**config.mk**
```make
export PLATFORM = asap7
export DESIGN_NAME = cdb_arbiter
export DESIGN_NICKNAME = d
export VERILOG_FILES = /design/src/rtl/cdb_arbiter.sv
export SDC_FILE = /design/constraint.sdc
export NUM_CORES = 1
export LEC_CHECK = 0
export BUFFER_PORTS_ARGS = -buffer_cell BUFx2_ASAP7_75t_R
export CAP_MARGIN = 15
export CORE_MARGIN = 2
export CORE_UTILIZATION = 51
export CORNER = WC
export CTS_CLUSTER_DIAMETER = 15
export DETAILED_ROUTE_END_ITERATION = 8
export PLACE_DENSITY = 0.83
export SYNTH_ARGS = -nofsm -noshare
export SYNTH_HDL_FRONTEND = slang
export SYNTH_SLANG_ARGS = --single-unit
```
**constraint.sdc**
```tcl
# times in ps, capacitances in fF
create_clock -name clk -period 555 [get_ports clk]
set_input_delay 55.5 -clock clk [delete_from_list [all_inputs] [get_ports clk]]
set_output_delay 55.5 -clock clk [all_outputs]
set_load 2 [all_outputs]
```
**src/rtl/cdb_arbiter.sv**
```systemverilog
// Common-data-bus arbiter: picks one execution-unit result per cycle
// (round-robin or fixed priority) and broadcasts it through a register.
module cdb_arbiter #(
  parameter int N_UNITS  = 4,
  parameter int RSV_ID_W = 6,
  parameter int DATA_W   = 32,
  parameter int CDB_W    = RSV_ID_W + DATA_W,
  parameter bit RR_MODE  = 1'b1,
  localparam int UW      = (N_UNITS > 1) ? $clog2(N_UNITS) : 1
) (
  input  logic                     clk,
  input  logic                     rst,
  input  logic                     branch_miss,
  input  logic [N_UNITS*CDB_W-1:0] i_cdb,
  input  logic [N_UNITS-1:0]       i_valid,
  output logic [N_UNITS-1:0]       i_ready,
  output logic [CDB_W-1:0]         cdb,
  output logic                     cdb_valid,
  output logic [UW-1:0]            cdb_unit
);

  logic [CDB_W-1:0]   pkt [N_UNITS];
  logic [UW-1:0]      ptr;
  logic [UW-1:0]      gnt;
  logic [UW-1:0]      gnt_nxt;
  logic               any;
  logic [N_UNITS-1:0] ready;

  for (genvar u = 0; u < N_UNITS; u++) begin : g_pkt
    assign pkt[u] = i_cdb[u*CDB_W +: CDB_W];
  end

  // Scan starts at ptr in RR mode, at unit 0 in fixed-priority mode.
  always_comb begin : sel
    int idx;
    idx   = 0;
    ready = '0;
    gnt   = '0;
    any   = 1'b0;
    if (!rst && !branch_miss) begin
      for (int k = 0; k < N_UNITS; k++) begin
        if (RR_MODE) idx = (int'(ptr) + k) % N_UNITS;
        else         idx = k;
        if (!any && i_valid[idx]) begin
          any        = 1'b1;
          ready[idx] = 1'b1;
          gnt        = UW'(idx);
        end
      end
    end
  end

  assign i_ready = ready;

  always_comb begin
    gnt_nxt = gnt + UW'(1);
    if (int'(gnt) == N_UNITS - 1) gnt_nxt = '0;
  end

  // Bus is zeroed whenever nothing was granted, so no stale tag lingers.
  always_ff @(posedge clk) begin
    if (rst) begin
      cdb       <= '0;
      cdb_valid <= 1'b0;
      cdb_unit  <= '0;
      ptr       <= '0;
    end else begin
      cdb_valid <= any;
      cdb       <= any ? pkt[gnt] : '0;
      cdb_unit  <= any ? gnt : '0;
      if (RR_MODE && any) ptr <= gnt_nxt;
    end
  end

endmodule

```
**asap7_excerpts/config.mk**
```make
# Some lines of asap7/config.mk
# A value set with ?= is a default, which the design's own settings replace.
export DONT_USE_CELLS          = *x1p*_ASAP7* *xp*_ASAP7*
export DONT_USE_CELLS          += SDF* ICG*
export IO_PLACER_H             ?= M4
export IO_PLACER_V             ?= M5
export PLACE_DENSITY ?= 0.60
export MIN_ROUTING_LAYER       ?= M2
export MIN_CLK_ROUTING_LAYER   ?= M4
export MAX_ROUTING_LAYER       ?= M7
```
**asap7_excerpts/tech.lef**
```lef
# Some lines of asap7/lef/asap7_tech_1x_201209.lef
LAYER M2
  TYPE ROUTING ;
  DIRECTION HORIZONTAL ;
  WIDTH 0.018 ;
  PITCH 0.045 0.036 ;
END M2
LAYER M3
  TYPE ROUTING ;
  DIRECTION VERTICAL ;
  PITCH 0.036 ;
  WIDTH 0.018 ;
END M3
LAYER M4
  TYPE ROUTING ;
  DIRECTION HORIZONTAL ;
  PITCH 0.048 ;
  WIDTH 0.024 ;
END M4
LAYER M5
  TYPE ROUTING ;
  DIRECTION VERTICAL ;
  PITCH 0.048 ;
  WIDTH 0.024 ;
END M5
LAYER M6
  TYPE ROUTING ;
  DIRECTION HORIZONTAL ;
  PITCH 0.064 ;
  WIDTH 0.032 ;
END M6
LAYER M7
  TYPE ROUTING ;
  DIRECTION VERTICAL ;
  PITCH 0.064 ;
  WIDTH 0.032 ;
  TYPE ROUTING ;
  DIRECTION VERTICAL ;
END M7
# Some lines of asap7/lef/asap7sc7p5t_28_R_1x_220121a.lef
SITE asap7sc7p5t
  CLASS CORE ;
  SIZE 0.054 BY 0.270 ;
END asap7sc7p5t
```
**asap7_excerpts/setRC.tcl**
```tcl
# Some lines of asap7/setRC.tcl
# kohm/um and fF/um, for estimates until the routed wires are extracted.
set_layer_rc -layer M2 -resistance 4.62311E-02 -capacitance 1.84542E-01
set_layer_rc -layer M3 -resistance 3.63251E-02 -capacitance 1.53955E-01
set_layer_rc -layer M4 -resistance 2.03083E-02 -capacitance 1.89434E-01
set_layer_rc -layer M5 -resistance 1.93005E-02 -capacitance 1.71593E-01
set_layer_rc -layer M6 -resistance 1.18619E-02 -capacitance 1.76146E-01
set_layer_rc -layer M7 -resistance 1.25311E-02 -capacitance 1.47030E-01
set_wire_rc -signal -resistance 3.23151E-02 -capacitance 1.73323E-01
set_wire_rc -clock -resistance 5.13971E-02 -capacitance 1.44549E-01
```
**asap7_excerpts/cells.lib**
```liberty
/* Parts of the Liberty data used for synthesis and timing (excerpt, values as in the source).
   Cells: for some kinds of gate, the type with the most instances after synthesis of run 1. Some
   cells of the worst setup path after layout of run 1 are included. Some of that path's arcs have
   their delay table, with only the index points near the path's slews and loads. Of an arc's
   conditions, only those that set its delay on the path are kept. Units and nominal conditions, the
   same in each file, are given once. Other cells, attributes and tables are omitted. */
/* asap7/lib/NLDM/asap7sc7p5t_AO_RVT_SS_nldm_211120.lib.gz */
library (asap7sc7p5t_AO_RVT_SS_nldm_211120) {
  delay_model : table_lookup;
  capacitive_load_unit (1,ff);
  leakage_power_unit : "1pW";
  time_unit : "1ps";
  voltage_unit : "1V";
  input_threshold_pct_fall : 50;
  input_threshold_pct_rise : 50;
  nom_temperature : 100;
  nom_voltage : 0.63;
  output_threshold_pct_fall : 50;
  output_threshold_pct_rise : 50;
  slew_lower_threshold_pct_fall : 10;
  slew_lower_threshold_pct_rise : 10;
  slew_upper_threshold_pct_fall : 90;
  slew_upper_threshold_pct_rise : 90;
  operating_conditions (PVT_0P63V_100C) {
    process : 1;
    temperature : 100;
    voltage : 0.63;
  }
  lu_table_template (delay_template_7x7_x1) {
    variable_1 : input_net_transition;
    variable_2 : total_output_net_capacitance;
  }
  cell (AOI221x1_ASAP7_75t_R) {
    area : 0.20412;
    pin (Y) {
      direction : output;
      function : "(!A1 * !B1 * !C) + (!A1 * !B2 * !C) + (!A2 * !B1 * !C) + (!A2 * !B2 * !C)";
      timing () {
        related_pin : "B1";
        timing_sense : negative_unate;
        timing_type : combinational;
        when : "(A1 * !A2 * B2 * !C)";
        cell_rise (delay_template_7x7_x1) {
          index_1 ("20, 40");
          index_2 ("0.72, 1.44, 2.88");
          values ( \
            "23.0337, 30.0421, 43.8087", \
            "26.9578, 34.6267, 48.4368" \
          );
        }
      }
    }
    pin (A1) {
      direction : input;
      capacitance : 0.820883;
    }
    pin (A2) {
      direction : input;
      capacitance : 0.775728;
    }
    pin (B1) {
      direction : input;
      capacitance : 0.822134;
    }
    pin (B2) {
      direction : input;
      capacitance : 0.782233;
    }
    pin (C) {
      direction : input;
      capacitance : 0.816621;
    }
  }
}
/* asap7/lib/NLDM/asap7sc7p5t_INVBUF_RVT_SS_nldm_220122.lib.gz */
library (asap7sc7p5t_INVBUF_RVT_SS_nldm_211120) {
  lu_table_template (delay_template_7x7_x1) {
    variable_1 : input_net_transition;
    variable_2 : total_output_net_capacitance;
  }
  cell (BUFx2_ASAP7_75t_R) {
    area : 0.0729;
    pin (Y) {
      direction : output;
      function : "A";
      timing () {
        related_pin : "A";
        timing_sense : positive_unate;
        timing_type : combinational;
        cell_rise (delay_template_7x7_x1) {
          index_1 ("10, 20, 40");
          index_2 ("1.44, 2.88, 5.76");
          values ( \
            "26.3042, 31.6256, 41.1868", \
            "29.897, 35.1704, 44.8399", \
            "36.702, 41.9959, 51.6744" \
          );
        }
      }
    }
    pin (A) {
      direction : input;
      capacitance : 0.5065;
    }
  }
  cell (INVx1_ASAP7_75t_R) {
    area : 0.04374;
    leakage_power () {
      value : 707.158;
    }
    pin (Y) {
      direction : output;
      function : "!A";
    }
    pin (A) {
      direction : input;
      capacitance : 0.578766;
    }
  }
}
/* asap7/lib/NLDM/asap7sc7p5t_OA_RVT_SS_nldm_211120.lib.gz */
library (asap7sc7p5t_OA_RVT_SS_nldm_211120) {
  cell (OA211x2_ASAP7_75t_R) {
    area : 0.11664;
    leakage_power () {
      value : 2244.72;
    }
    pin (Y) {
      direction : output;
      function : "(A1 * B * C) + (A2 * B * C)";
    }
    pin (A1) {
      direction : input;
      capacitance : 0.452518;
    }
    pin (A2) {
      direction : input;
      capacitance : 0.481403;
    }
    pin (B) {
      direction : input;
      capacitance : 0.364942;
    }
    pin (C) {
      direction : input;
      capacitance : 0.375156;
    }
  }
}
/* asap7/lib/NLDM/asap7sc7p5t_SEQ_RVT_SS_nldm_220123.lib */
library (asap7sc7p5t_SEQ_RVT_SS_nldm_220123) {
  lu_table_template (delay_template_7x7) {
    variable_1 : input_net_transition;
    variable_2 : total_output_net_capacitance;
  }
  cell (DFFHQNx1_ASAP7_75t_R) {
    area : 0.2916;
    leakage_power () {
      value : 3148.24;
    }
    pin (QN) {
      direction : output;
      function : "IQN";
    }
    pin (CLK) {
      direction : input;
      capacitance : 0.446638;
    }
    pin (D) {
      direction : input;
      capacitance : 0.524726;
    }
    ff (IQN,IQNN) {
      clocked_on : "CLK";
      next_state : "!D";
    }
  }
  cell (DFFHQNx2_ASAP7_75t_R) {
    area : 0.30618;
    pin (QN) {
      direction : output;
      function : "IQN";
      timing () {
        related_pin : "CLK";
        timing_sense : non_unate;
        timing_type : rising_edge;
        cell_fall (delay_template_7x7) {
          index_1 ("40, 80");
          index_2 ("2.88, 5.76, 11.52");
          values ( \
            "109.42, 124.205, 145.336", \
            "120.094, 134.878, 156.01" \
          );
        }
      }
    }
    pin (CLK) {
      direction : input;
      capacitance : 0.44817;
    }
    pin (D) {
      direction : input;
      capacitance : 0.52508;
    }
    ff (IQN,IQNN) {
      clocked_on : "CLK";
      next_state : "!D";
    }
  }
}
/* asap7/lib/NLDM/asap7sc7p5t_SIMPLE_RVT_SS_nldm_211120.lib.gz */
library (asap7sc7p5t_SIMPLE_RVT_SS_nldm_211120) {
  lu_table_template (delay_template_7x7_x1) {
    variable_1 : input_net_transition;
    variable_2 : total_output_net_capacitance;
  }
  cell (AND2x2_ASAP7_75t_R) {
    area : 0.08748;
    leakage_power () {
      value : 2258.46;
    }
    pin (Y) {
      direction : output;
      function : "(A * B)";
      timing () {
        related_pin : "A";
        timing_sense : positive_unate;
        timing_type : combinational;
        cell_fall (delay_template_7x7_x1) {
          index_1 ("20, 40, 80");
          index_2 ("1.44, 2.88, 5.76");
          values ( \
            "34.9035, 39.6551, 47.6741", \
            "42.3114, 47.0452, 55.0957", \
            "54.4402, 59.4088, 67.629" \
          );
        }
      }
    }
    pin (A) {
      direction : input;
      capacitance : 0.447496;
    }
    pin (B) {
      direction : input;
      capacitance : 0.490388;
    }
  }
}
```
Word level (Yosys, flattened, before mapping)
Index checks and enable logic that the tools add are counted.

Input bits: 159. Output and inout bits: 45. Register bits: 43. Word-level logic and storage cells: 87.

Bitwise gates (word level): 8. $add $sub $neg: 4. Equality and inequality tests: 1. Multiplexer cells: 44. Order comparisons: 9. Reductions and logical operators: 17.

Operators by type and width (count): binary-select mux 38 bit (select 2 bit) (1); two-way mux 38 bit (2); two-way mux 4 bit (8); two-way mux 1 bit (19); less-than comparator 3 x 4 -> 1 bit (second input constant) (3); two-way mux 2 bit (6); OR 4 bit (3); greater-or-equal comparator 3 x 1 -> 1 bit (second input constant) (3); binary-select mux 1 bit (select 2 bit) (4); demux 1 bit (select 2 bit) (4); logical AND 1 bit (8); OR reduction 2 bit (4); logical NOT 1 bit (5); adder 2 x 1 -> 2 bit (second input constant) (2); adder 2 bit (second input constant) (2); bitwise AND 1 bit (first input constant) (3); greater-or-equal comparator 3 bit (second input constant) (1); less-than comparator 2 x 3 -> 1 bit (second input constant) (1); inverter 2 -> 3 bit (1); equality test 2 x 1 -> 1 bit (second input constant) (1); greater-or-equal comparator 2 x 1 -> 1 bit (second input constant) (1); inverter 1 bit (1).

Depth between registers and ports, before layout
Gate-level depths: netlist of run 1.

Depth in word-level cells: 21. Mapped depth: 9. Gate-level depth less buffers: 5.

Worst setup path before layout of run 1
Ideal clock, no wire load.

Path type: reg2out. Start: register ptr[1]. End: output i_ready[3]. Stages on the path, launching flop included: 9. Setup slack: 121.8 ps. Arrival time: 377.7 ps. Cells stage by stage: DFFHQNx1 BUFx6f INVx1 AO21x1 AOI221x1 BUFx2 AND2x2 OA211x2 BUFx2.

Word-level cells in the longest chain between the ends: 16. Elaborated cells between the ends (all ways): 63. Those cells by class: add/sub (3); order compare (8); mux (33); bitwise (6); reduce/logical (13).

RTL lines: from (decl) (RTL line 23) `logic [UW-1:0] ptr;`; from (signal assigned) (RTL line 71) `if (RR_MODE && any) ptr <= gnt_nxt;`; adder 2 x 1 -> 2 bit / binary-select mux 1 bit (select 2 bit) (equally long branches) (RTL line 42, 44); OR reduction 2 bit (no source line) / two-way mux 1 bit (equally long branches); bitwise AND 1 bit (no source line) / two-way mux 1 bit (equally long branches); less-than comparator 3 x 4 -> 1 bit (not written as such) (tied with other cells) (RTL line 46) `ready[idx] = 1'b1;`; logical AND 1 bit (not written as such) / logical NOT 1 bit (equally long branches) (RTL line 46, 44); two-way mux 1 bit (not written as such) / logical AND 1 bit (equally long branches) (RTL line 46, 44); demux 1 bit (select 2 bit) / two-way mux 1 bit (equally long branches) (RTL line 46, 44); OR 4 bit (no source line) / two-way mux 1 bit (equally long branches); two-way mux 4 bit / logical NOT 1 bit (equally long branches) (RTL line 44) `if (!any && i_valid[idx]) begin`; two-way mux 4 bit / logical AND 1 bit (equally long branches) (RTL line 40, 44); OR 4 bit (no source line) / two-way mux 1 bit (equally long branches); two-way mux 4 bit / two-way mux 1 bit (equally long branches) (RTL line 44, 40); two-way mux 4 bit / logical NOT 1 bit (equally long branches) (RTL line 40, 44); OR 4 bit (no source line) / logical AND 1 bit (equally long branches); two-way mux 4 bit (*) (RTL line 44); two-way mux 4 bit (*) (RTL line 40) `if (!rst && !branch_miss) begin`; to (decl) (RTL line 16) `output logic [N_UNITS-1:0] i_ready,`.

Mark *: on every way between the ends. The rest lies on a longest branch, timed or not. The select of a mux whose other input is x is not followed.

Final worst setup path of run 1
Start: register ptr[1]. End: output i_ready[1].

The elaborated chain is that of the path after synthesis.

The excerpt's cells in the synthesized netlist of run 1
Instances and area: OA211x2 (count 79, total area 9.215 um^2); INVx1 (count 47, total area 2.056 um^2); DFFHQNx1 (count 43, total area 12.539 um^2); AND2x2 (count 43, total area 3.762 um^2); BUFx2 (count 43, total area 3.135 um^2); AOI221x1 (count 1, total area 0.204 um^2); other types (17) (count 195, total area 33.257 um^2); total (count 451, total area 64.167 um^2).

Slew, load and delay along the final worst setup path of run 1
Extracted parasitics: loads include the wires, and delays are computed at the effective capacitance, not at the whole load.

Path type: reg2out. Clock arrival at the launching flip-flop: 84.1 ps.

Arc by arc: DFFHQNx2 (pins CLK -> QN, transitions rise -> fall, wire delay to the input 0.0 ps, input transition 40.7 ps, fanout 7, load 4.23 fF, cell delay 116.4 ps, arrival at the output 200.5 ps); AND2x2 (pins A -> Y, transitions fall -> fall, wire delay to the input 0.3 ps, input transition 57.9 ps, fanout 1, load 1.02 fF, cell delay 46.3 ps, arrival at the output 247.0 ps); AO21x1 (pins B -> Y, transitions fall -> fall, wire delay to the input 0.1 ps, input transition 14.5 ps, fanout 2, load 1.59 fF, cell delay 39.0 ps, arrival at the output 286.2 ps); AOI221x1 (pins B1 -> Y, transitions fall -> rise, wire delay to the input 0.1 ps, input transition 24.0 ps, fanout 3, load 2.33 fF, cell delay 39.4 ps, arrival at the output 325.7 ps); BUFx4f (pins A -> Y, transitions rise -> rise, wire delay to the input 0.2 ps, input transition 64.8 ps, fanout 27, load 15.26 fF, cell delay 59.1 ps, arrival at the output 385.0 ps); AND3x2 (pins B -> Y, transitions rise -> rise, wire delay to the input 3.6 ps, input transition 66.9 ps, fanout 2, load 1.25 fF, cell delay 54.3 ps, arrival at the output 442.9 ps); BUFx2 (pins A -> Y, transitions rise -> rise, wire delay to the input 0.1 ps, input transition 24.3 ps, fanout 1, load 2.82 fF, cell delay 36.2 ps, arrival at the output 479.2 ps).

Arrival time: 479.6 ps. Data required time: 499.5 ps. Setup slack: 19.9 ps.

==> results summary, run 1 <==
The clock period minus worst slack came out at ~540 ps. The number of placed I/O pins came out at 204. Derived from the worst setup path, the maximum achievable clock frequency is ~1900 MHz. The netlist uses 23 different library cells.

The total number of cells along the worst setup path is 6. The core area is 120 sq um. The critical path launch point type is a flip-flop. The clock input transition at the sequential cells of the worst setup and hold paths came out at approximately 42 ps. The count of antenna-violating nets left after detailed routing is 0. STA classifies the critical path endpoint as an output pin. The slew at the pin closest to its max-slew limit is 213 ps.

The clock latency reported for the late side of the worst-skew pair came out at 85 ps. TritonCTS built the clock tree. The via count of the routed design is 5,367. The number of buffers and inverters on the critical path came out at 2. In the detailed route, the total length drawn on M4 is approximately 230 um. The post-route standard cell area excluding fillers is a little under 80 sq um. The leakage power total is 0.898 uW. The arrival time of the worst setup path is 480 ps. The async set or reset register ratio after synthesis is 0%. The sum of negative setup slack came out at 0 ps. In the routed layout, each cell is associated on average with a via count of 7.59.

The synthesis warning total came out at 1. Broken down by cell family, the worst path's largest delay share belongs to flip-flops. Counting every net in the synthesized netlist gives 610.

The count of non-filler cells in the finished layout is 707. For this run, the leading register cell type out of synthesis is DFFHQNx1_ASAP7_75t_R. The critical path in this run is classified as flip-flop to output pin. The end of the worst register-to-register path is cdb[25]$_SDFF_PP0_. The origin of the critical flop-to-flop path is ptr[1]$_SDFFE_PP0P_. Setup repair after global routing left no endpoint under its margin. Data on the critical path is required at its endpoint by roughly 500 ps. The number of DRC violations after detailed routing came out at 0. The count of pins over their slew limit came out at 0. During placement, the flow inserted port buffers numbering 203.

The worst reg-to-reg setup slack is 68 ps. The synthesized instance count came out at 451. The run finished with clean final reports. The routed length per instance came out at 2.58 um.

The height of the chip is 15.2 um. The maximum fanout along the worst path is 27. The share of the core filled with cells in the final layout is approximately 66%. The worst hold path depth came out at 3.

Global routing used 9.00% of the available tracks. The first routing iteration left around 100 violations. The proportion of synthesized chip area in sequential cells came out at 19.5%. Power spread over the standard cell area amounts to 3090 nW/um^2. The slowest stage of the critical path is the DFFHQNx2_ASAP7_75t_R cell. The total die area is 232 sq um. Detailed routing placed a total of approximately 760 um of wire on M3. The startpoint identified for the worst hold timing path is i_cdb[84].

The post-route total power is 244 uW. The relative area change from synthesis to final layout is 23.5%. The first global-routing pass estimated 2.66 mm of wire. The buffer type at the clock tree root is BUFx4_ASAP7_75t_R. The global-route congestion overflow total is 0. The number of global-route vias before repair is 5,140. The total routed wirelength is between 1.5 and 2 mm. The part of the cycle the worst path needs is 96.4%. The H-tree was split into 2 levels. In this run the core area contains 40 standard-cell rows. The number of iterations in the first detailed-routing pass came out at 4.

Counting tap cells, the placed design contains a total of 692 instances. The clock sink total came out at 43. Entering global routing, the biggest net connects 40 pins. The final weighted congestion in routability-driven placement came out at 0.553. The post-placement cell area is between 70 and 80 sq um. The synthesized area divided by synthesized cell count came out at about 0.14 sq um. Buffers inserted during clock tree synthesis total 5.

Traced cell by cell, the critical path runs through AND2x2 > AO21x1 > AOI221x1 > BUFx4f > AND3x2 > BUFx2. The largest stage delay on the critical path is 116 ps. The count of endpoints failing setup in the final report came out at 0. The detailed router put a total of 595 um of wire on M2.

The area used by multi-input combinational logic is 44.5 sq um. The post-detailed-placement half-perimeter wirelength came out at 1.44 mm. The filler cell count in the final layout is 622. The type of the worst min-delay path is primary input to flip-flop.

The starting density of the core came out at 53.4%. The tightest slew margin relative to the limit is 33.5%. Summing all flip-flop and latch instances after layout gives 12.6 sq um. The number of hold violations in the final report was 0. The worst setup skew after layout is 7.05 ps. The floorplan step set the die width to between 15 and 20 um. The total inserted antenna cells is 0.

The path depth of the worst reg2reg path came out at 6. The maximum resistive drop on vdd came out at 2.16 mV. The path with the worst hold slack has its endpoint at cdb[8]$_SDFF_PP0_.

The fraction of final layout cells sized beyond drive strength 1 came out at 76.6%. Across the run, the number of max-cap violations was 0. The clock tree buffer depth came out at 2. The cell area after synthesis is between 60 and 70 sq um. For this run, the post-layout net count is 785.

The synthesized design contains 43 register bits.
## routing by layer
layer	vias to the layer above	global-route usage (%)	share of wire [%]
M7	-	0	0
M6	0	0	0
M5	0	7.18	13
M4	142	4.58	12
M3	409	16.5	42
M2	2766	16.5	33
M1	2050	-	-
## worst register-to-register path, stage by stage (launching register included)
cell and delay (ps):
DFFHQNx2_ASAP7_75t_R 116, INVx1_ASAP7_75t_R 34, AND4x1_ASAP7_75t_R 60, BUFx3_ASAP7_75t_R 80, OA31x2_ASAP7_75t_R 92, OA211x2_ASAP7_75t_R 43, OA31x2_ASAP7_75t_R 40
## sequential cells by signal, summed over array words and instances (netlist names)
name and count:
cdb 38, cdb_valid 1, cdb_unit 2, ptr 2
## Yosys cell counts (2+ instances only)
| cell | instances | share of area (%) |
|---|---|---|
| OA31x2_ASAP7_75t_R | 76 | 26 |
| OA21x2_ASAP7_75t_R | 2 | 0.32 |
| INVx1_ASAP7_75t_R | 47 | 3.2 |
| NOR2x1_ASAP7_75t_R | 2 | 0.27 |
| AND3x1_ASAP7_75t_R | 42 | 5.7 |
| DFFHQNx1_ASAP7_75t_R | 43 | 20 |
| AO21x1_ASAP7_75t_R | 6 | 0.82 |
| AND2x2_ASAP7_75t_R | 43 | 5.9 |
| BUFx3_ASAP7_75t_R | 8 | 1.1 |
| BUFx6f_ASAP7_75t_R | 9 | 2.0 |
| AO31x2_ASAP7_75t_R | 38 | 14 |
| BUFx2_ASAP7_75t_R | 43 | 4.9 |
| OA211x2_ASAP7_75t_R | 79 | 14 |
| OR3x1_ASAP7_75t_R | 4 | 0.55 |
## per-stage QoR
stage	worst slack [ps]	hold WS, ps
floorplan	122	94.0
global placement	74.0	121
detailed placement	59.6	121
CTS	0.183	23.1
global route	0.989	20.9
finish	19.9	24.7
## area by class of cell
type	count	area share, %
Multi-Input combinational cell	301	56.2
Timing Repair Buffer	227	21.3
Tap cell	80	2.94
Clock inverter	2	0.239
Clock buffer	6	0.791
Sequential cell	43	15.8
Inverter	48	2.67
## report_power, final
group,switching (uW),leakage [uW],internal [uW]
Clock,24.9,0.0133,17.0
Sequential,1.99,0.117,79.0
Combinational,58.5,0.767,62.2
Total,85.4,0.898,158
## kinds of logic after synthesis
group	after synthesis	synth area share, %
AOI/OAI and AO/OA	204	56.0
and+or+nand+nor	96	13.2
DFF	43	19.5
buffers and inverters	108	11.3
## worst max-delay path by stage
stage / start / to / slack [ps]
floorplan: ptr[1]$_SDFFE_PP0P_ / i_ready[3] / 122
global placement: ptr[1]$_SDFFE_PP0P_ / i_ready[1] / 74
detailed placement: ptr[1]$_SDFFE_PP0P_ / cdb[25]$_SDFF_PP0_ / 60
CTS: ptr[1]$_SDFFE_PP0P_ / i_ready[3] / 0.2
global route: ptr[1]$_SDFFE_PP0P_ / i_ready[1] / 1
finish: ptr[1]$_SDFFE_PP0P_ / i_ready[1] / 20
## what timing repair did
action	in CTS	in global routing
hold buffers	0	0
setup buffers	6	0
setup endpoints to repair	2	3
endpoints found under the hold margin	0	0
gates resized for setup	4	5
cloned	0	1
## placed cells by master (no fill, tap or decap), drive strengths merged
master,n
AO31,38
AND2,43
NAND2,1
OAI22,1
OA211,80
AND3,43
AO21,6
BUF,233
OA31,76
AND4,1
INV,50
OR3,4
OA21,2
NOR2,2
AOI221,1
OR2,1
AO221,1
OR4,1
DFFHQN,43
Power figures use the tool's default switching activity.
==> inputs of run 2 (changes only) <==
==> config.mk (replaced) <==
export PLATFORM = asap7
export DESIGN_NAME = cdb_arbiter
export DESIGN_NICKNAME = d
export VERILOG_FILES = /design/src/rtl/cdb_arbiter.sv
export SDC_FILE = /design/constraint.sdc
export NUM_CORES = 1
export LEC_CHECK = 0
export CAP_MARGIN = 15
export CORE_MARGIN = 2
export CORE_UTILIZATION = 55
export CORNER = WC
export CTS_CLUSTER_DIAMETER = 15
export DETAILED_ROUTE_END_ITERATION = 8
export DONT_BUFFER_PORTS = 1
export PLACE_DENSITY = 0.73
export SYNTH_ARGS = -nofsm -noshare
export SYNTH_HDL_FRONTEND = slang
export SYNTH_SLANG_ARGS = --single-unit
==> results summary, run 2 (synthesis results as in run 1) <==
Status: finished clean (unchanged). The power per cell area is 3390 nW/um^2 (was 3090 nW/um^2). Cell-by-cell trace of the critical path: AND2x2 > OR3x1 > OR3x1 > BUFx4f > AND3x2 (was AND2x2 > AO21x1 > AOI221x1 > BUFx4f > AND3x2 > BUFx2). The share of the core filled with cells in the final layout is 58.6% (was 66.0%). The total routed wirelength came to 1.76 mm (was 1.83 mm). The number of buffers and inverters on the critical path is 1 (was 2). The worst setup skew after layout came out at 4.99 ps (was 7.05 ps). The count of routing violations after the opening detailed-route iteration was 86 (was 103). The filler cell count in the final layout came out at 552 (was 622). The CTS tree is done (unchanged). The total die area is 219 sq um (was 232 sq um). The fraction of final layout cells sized beyond drive strength 1 was 67.4% (was 76.6%). The pin count of the biggest net entering global routing is 42 (was 40).

The clock period minus worst slack came out at 542 ps (was 535 ps). The area used by multi-input combinational logic is 44.5 sq um (about the same). The number of global-route vias before repair came out at 4,221 (was 5,140). The quantity of I/O buffers inserted on ports is 0 (was 203). The height of the chip came out at 14.8 um (was 15.2 um).

The dominant delay contributor by cell family on the critical path is simple AND/OR/NAND/NOR gates (was flip-flops). The leakage power total is 0.693 uW (was 0.898 uW). The endpoint required time on the critical path was 500 ps (about the same). The horizontal extent of the die is 14.8 um (was 15.2 um).

The via count of the routed design came out at 4,669 (was 5,367). The count of antenna-violating nets left after detailed routing is 0 (unchanged). The tightest slew margin relative to the limit is 32.1% (was 33.5%). The total inserted antenna cells is 0 (unchanged). The count of non-filler cells in the finished layout came to 529 (was 707).

The global-route congestion overflow total is 0 (unchanged). The core area came out at 113 sq um (was 120 sq um). The CTS H-tree depth came to 2 (unchanged). The maximum frequency from static timing analysis is 1850 MHz (was 1870 MHz). The part of the cycle the worst path needs came out at 97.6% (was 96.4%). The highest-delay cell along the critical path is DFFHQNx2_ASAP7_75t_R (unchanged). The kind of end point of the critical path is an output pin (unchanged). The global routing usage summed across all routing layers is 8.92% (was 9.00%). The clock tree buffer depth is 2 (unchanged). The final-stage net count came out at 609 (was 785). The arrival time of the worst setup path is 486 ps (was 480 ps). The number of buffers created by CTS is 5 (unchanged).

The routed via count divided by cell count came out at 8.83 (was 7.59). The buffer type at the clock tree root is BUFx4_ASAP7_75t_R (unchanged). Registers with the most flip-flops: cdb x38, cdb_unit x2, ptr x2 (unchanged).

The relative area change from synthesis to final layout is 3.34% (was 23.5%). The number of placed I/O pins came out at 204 (unchanged). The number of DRC violations after detailed routing came to 0 (unchanged). The critical path launch point type is a flip-flop (unchanged).

Unrepaired setup endpoints after global routing: false (unchanged). The max-capacitance violation count came out at 0 (unchanged). The kind of critical path is flip-flop to output pin (unchanged).

The most common cell after layout, fill and taps aside is OA211x2_ASAP7_75t_R (was BUFx2_ASAP7_75t_R). The type of the worst min-delay path is primary input to flip-flop (unchanged). Leading cell types in the layout, fill and taps excluded: OA211x2_ASAP7_75t_R, OA31x2_ASAP7_75t_R, INVx1_ASAP7_75t_R (was BUFx2_ASAP7_75t_R, OA211x2_ASAP7_75t_R, OA31x2_ASAP7_75t_R).

The count of endpoints failing setup in the final report came to 0 (unchanged). The maximum resistive drop on vdd is 1.72 mV (was 2.16 mV). The count of pins over their slew limit was 0 (unchanged).

The slew at the pin closest to its max-slew limit was 217 ps (was 213 ps). The sequential cell area in the final layout is 12.6 sq um (about the same). The largest stage delay on the critical path is 121 ps (was 116 ps).

The flip-flop count of the largest register after layout came to 38 (unchanged). In this design, the critical path's most frequently occurring cell is OR3x1_ASAP7_75t_R. The number of hold violations in the final report is 0 (unchanged). The post-detailed-placement half-perimeter wirelength came out at 1.36 mm (was 1.44 mm). The routed length per instance is 3.33 um (was 2.58 um). The clock sink total came out at 43 (unchanged).

The starting density of the core was 56.7% (was 53.4%). The maximum fanout along the worst path is 20 (was 27). The global-route wire length before repair came to 2.41 mm (was 2.66 mm). The largest register by flop count is cdb (unchanged). The clock input transition at the sequential cells of the worst setup and hold paths is 38 ps (was 42 ps).

The final weighted congestion in routability-driven placement came out at 0.539 (was 0.553). The clock latency reported for the late side of the worst-skew pair came to 82 ps (was 85 ps). The row count is 39 (was 40). The sum of negative setup slack was 0 ps (unchanged). The number of iterations in the first detailed-routing pass was 4 (unchanged).

The number of placed instances with taps included came out at 488 (was 692).
==> run 2: routing by layer <==
layer | track usage (%) | wire length (um) | part of all wire, %
M7 | 0 | 0 | 0
M6 | 0 | 0 | 0
M5 | 6.36 | 221 | 13
M4 | 6.25 | 261 | 15
M3 | 16.7 | 764 | 43
M2 | 15.0 | 515 | 29
==> run 2: final timing paths <==
check | cells past startpoint | from | end | slack (ps)
worst max-delay path | 5 | ptr[1]$_SDFFE_PP0P_ | i_ready[1] | 13
worst min-delay path | 2 | i_cdb[88] | cdb[12]$_SDFF_PP0_ | 3
worst max register to register | 6 | ptr[1]$_SDFFE_PP0P_ | cdb[35]$_SDFF_PP0_ | 81
worst min register to register | 3 | ptr[0]$_SDFFE_PP0P_ | ptr[0]$_SDFFE_PP0P_ | 149
==> run 2: what timing repair did <==
item,4_1_cts,5_1_grt
hold endpoints to repair,4,25
setup endpoints to repair,3,3
gates resized for setup,2,6
pin swaps,1,0
setup buffers,0,3
hold buffers,4,25
cloned,1,0
==> run 2: where the power goes <==
| part | internal, uW | switching [uW] |
|---|---|---|
| registers | 79.1 | 2.26 |
| logic | 48.6 | 52.3 |
| clock network | 19.2 | 22.5 |
==> run 2: area by class of cell <==
type                            instances  area share [%]
Timing Repair Buffer                   51            6.02
Inverter                               48            3.19
Sequential cell                        43            19.0
Clock buffer                            8            1.23
Multi-Input combinational cell        301            67.2
Tap cell                               78            3.43
==> run 2: through the flow <==
| step | hold slack (ps) | cell area (sq um) | worst slack [ps] | power [uW] |
|---|---|---|---|---|
| finish | 2.82 | 66.3 | 13.3 | 225 |
| floorplan | 94.0 | 64.2 | 122 | 180 |
| global route | 0.215 | 66.3 | 0.658 | 232 |
| detailed placement | 94.6 | 62.9 | 73.0 | 181 |
| CTS | 0.194 | 64.1 | 2.04 | 222 |
| global placement | 94.4 | 62.9 | 82.7 | 180 |
==> inputs of run 3 (changes only) <==
--- a/config.mk
+++ b/config.mk
@@ -7,12 +7,11 @@
 export LEC_CHECK = 0
 export CAP_MARGIN = 15
 export CORE_MARGIN = 2
-export CORE_UTILIZATION = 55
+export CORE_UTILIZATION = 45
 export CORNER = WC
 export CTS_CLUSTER_DIAMETER = 15
 export DETAILED_ROUTE_END_ITERATION = 8
 export DONT_BUFFER_PORTS = 1
-export PLACE_DENSITY = 0.73
 export SYNTH_ARGS = -nofsm -noshare
 export SYNTH_HDL_FRONTEND = slang
 export SYNTH_SLANG_ARGS = --single-unit
==> results summary, run 3 (synthesis results as in run 1) <==
The sequential cell area in the final layout is 12.6 sq um (unchanged). The global-route congestion overflow total is 0 (unchanged). The core area was 138 sq um (was 113 sq um).

The critical path launch point type is a flip-flop (unchanged). The most common cell after layout, fill and taps aside is OA211x2_ASAP7_75t_R (unchanged). The routed wire length on M3 is 750 um (was 764 um). The arrival time of the worst setup path came out at 480 ps (was 486 ps).

The clock sink total came out at 43 (unchanged). The number of placed I/O pins came out at 204 (unchanged). The starting density of the core came out at 46.5% (was 56.7%). The number of DRC violations after detailed routing was 0 (unchanged).

The count of non-filler cells in the finished layout was 548 (was 529). The count of pins over their slew limit was 0 (unchanged). Unrepaired setup endpoints after global routing: false (unchanged). The maximum fanout along the worst path was 10 (was 20). The minimum hold slack is 6.15 ps (was 2.82 ps). The clock input transition at the sequential cells of the worst setup and hold paths came out at 39 ps (was 38 ps). The routed length on M4 is 235 um (was 261 um). The total inserted antenna cells came to 0 (unchanged).

The part of the cycle the worst path needs is 96.4% (was 97.6%). The maximum frequency from static timing analysis came out at 1870 MHz (was 1850 MHz). The quantity of I/O buffers inserted on ports was 0 (unchanged).

The global-route wire length before repair came out at 2.50 mm (was 2.41 mm). The setup slack after layout is 19.8 ps (was 13.3 ps). The number of placed instances with taps included came to 499 (was 488). Leading cell types in the layout, fill and taps excluded: OA211x2_ASAP7_75t_R, OA31x2_ASAP7_75t_R, BUFx2_ASAP7_75t_R (was OA211x2_ASAP7_75t_R, OA31x2_ASAP7_75t_R, INVx1_ASAP7_75t_R). The combinational fraction of design power is 45.5% (was 45.2%).

The type of the worst min-delay path is primary input to flip-flop (unchanged). The global routing usage summed across all routing layers is 8.07% (was 8.92%). The dominant delay contributor by cell family on the critical path is simple AND/OR/NAND/NOR gates (unchanged). The maximum resistive drop on vdd is 1.31 mV (was 1.72 mV). The cell internal power dissipation is 149 uW (was 147 uW). The area used by multi-input combinational logic is 44.4 sq um (was 44.5 sq um).

The via count of the routed design is 4,701 (was 4,669). The detailed-routing wirelength on M2 is 586 um (was 515 um). The number of global-route vias before repair is 4,256 (was 4,221).

The flip-flop count of the largest register after layout came to 38 (unchanged). The slew at the pin closest to its max-slew limit is 227 ps (was 217 ps). The most common cell type on the critical path is OR3x1_ASAP7_75t_R (unchanged). The count of routing violations after the opening detailed-route iteration is 76 (was 86). The largest register by flop count was cdb (unchanged). The endpoint required time on the critical path came out at 500 ps (about the same). The routed length per instance is 3.30 um (was 3.33 um).

The fraction of final layout cells sized beyond drive strength 1 came out at 68.4% (was 67.4%). The leakage power total was 0.705 uW (was 0.693 uW). The number of hold violations in the final report is 0 (unchanged). The CTS tree is done (unchanged). The number of buffers created by CTS came out at 5 (unchanged).

The final-stage net count is 620 (was 609). The sequential group share of total power is 35.7% (was 36.3%). The tightest slew margin relative to the limit came to 29.1% (was 32.1%). The worst setup skew after layout is 5.10 ps (was 4.99 ps). The setup slack at placement came to 64.9 ps (was 73.0 ps). Registers with the most flip-flops: cdb x38, cdb_unit x2, ptr x2 (unchanged). The highest metal layer with signal wires is M5 (unchanged). The filler cell count in the final layout came out at 685 (was 552). The total routed wirelength is 1.81 mm (was 1.76 mm). The count of antenna-violating nets left after detailed routing came out at 0 (unchanged). The largest stage delay on the critical path came to 126 ps (was 121 ps).

The clock tree buffer depth is 2 (unchanged). The kind of end point of the critical path is an output pin (unchanged). The final weighted congestion in routability-driven placement was 0.549 (was 0.539).

The highest-delay cell along the critical path is DFFHQNx2_ASAP7_75t_R (unchanged). The kind of critical path is flip-flop to output pin (unchanged). The CTS H-tree depth is 2 (unchanged).

The pin count of the biggest net entering global routing came out at 42 (unchanged). The max-capacitance violation count is 0 (unchanged). The post-detailed-placement half-perimeter wirelength is 1.37 mm (was 1.36 mm). The routed via count divided by cell count is 8.58 (was 8.83). The height of the chip is 15.9 um (was 14.8 um). The row count came out at 43 (was 39). The number of buffers and inverters on the critical path was 1 (unchanged). The share of total power consumed by net switching came to 34.4% (was 34.3%). The power per cell area came out at 3380 nW/um^2 (was 3390 nW/um^2). The share of total power in the clock network is 18.8% (was 18.6%). Cell-by-cell trace of the critical path: AND3x1 > OR3x1 > OR3x1 > BUFx2 > AND3x2 (was AND2x2 > OR3x1 > OR3x1 > BUFx4f > AND3x2).

The number of iterations in the first detailed-routing pass is 3 (was 4). Status: finished clean (unchanged). The sum of negative setup slack was 0 ps (unchanged).

The switching component of the power is 78.4 uW (was 77.0 uW). The relative area change from synthesis to final layout came out at 5.00% (was 3.34%). The count of endpoints failing setup in the final report is 0 (unchanged). The buffer type at the clock tree root was BUFx4_ASAP7_75t_R (unchanged). The horizontal extent of the die is 15.9 um (was 14.8 um). The clock latency reported for the late side of the worst-skew pair came to 82 ps (about the same).

The clock period minus worst slack is 535 ps (was 542 ps). The total die area is 254 sq um (was 219 sq um).
[run 3: routing by layer]
metal	vias up	global-route usage, %
M1	1717	-
M2	2469	14.9
M3	374	14.5
M4	141	4.55
M5	0	6.08
M6	0	0
M7	-	0
[run 3: what timing repair did]
item	CTS	global route
setup endpoints to repair	1	3
hold buffers	15	23
hold endpoints to repair	15	23
setup buffers	0	3
resized for setup	1	1
[run 3: path summary, 6_finish.rpt]
kind                                          start                  end  slack (ps)  cells after the start
worst max-delay path            ptr[0]$_SDFFE_PP0P_           i_ready[1]          20                      5
worst max register to register  ptr[0]$_SDFFE_PP0P_   cdb[24]$_SDFF_PP0_          81                      6
worst min register to register  ptr[0]$_SDFFE_PP0P_  ptr[0]$_SDFFE_PP0P_         156                      3
worst min-delay path                       i_cdb[7]    cdb[7]$_SDFF_PP0_           6                      2
[run 3: cell type report]
type / instances / share of cell area [%]
sequential: 43 / 18.7
tap: 86 / 3.72
clock buffer: 8 / 1.21
inverter: 48 / 3.14
timing repair buffer: 63 / 7.38
multi-input combinational: 300 / 65.9
[run 3: worst register-to-register path, delay by kind of cell, from the launching register on]
family                 cells  stage delay, ps
flip-flops                 1             126
buffers and inverters      2             104
AO/OA/AOI/OAI              3             164
AND/OR/NAND/NOR            1              60
[run 3: power groups by stage]
stage / registers (uW) / logic (uW) / clock network, uW
2_1_floorplan: 83.2 / 96.4 / 0
3_3_place_gp: 84.4 / 98.6 / 0
3_5_place_dp: 84.5 / 99.4 / 0
4_1_cts: 81.7 / 101 / 43.6
5_1_grt: 81.6 / 109 / 45.6
6_report: 81.4 / 104 / 42.9
[run 3: metrics by stage]
step | cell area, sq um | utilization [%] | power (uW)
floorplan | 64.2 | - | 180
global placement | 63.5 | 46.1 | 183
detailed placement | 63.5 | 46.1 | 184
CTS | 65.5 | 47.5 | 226
global route | 67.4 | 48.8 | 236
finish | 67.4 | 48.8 | 228
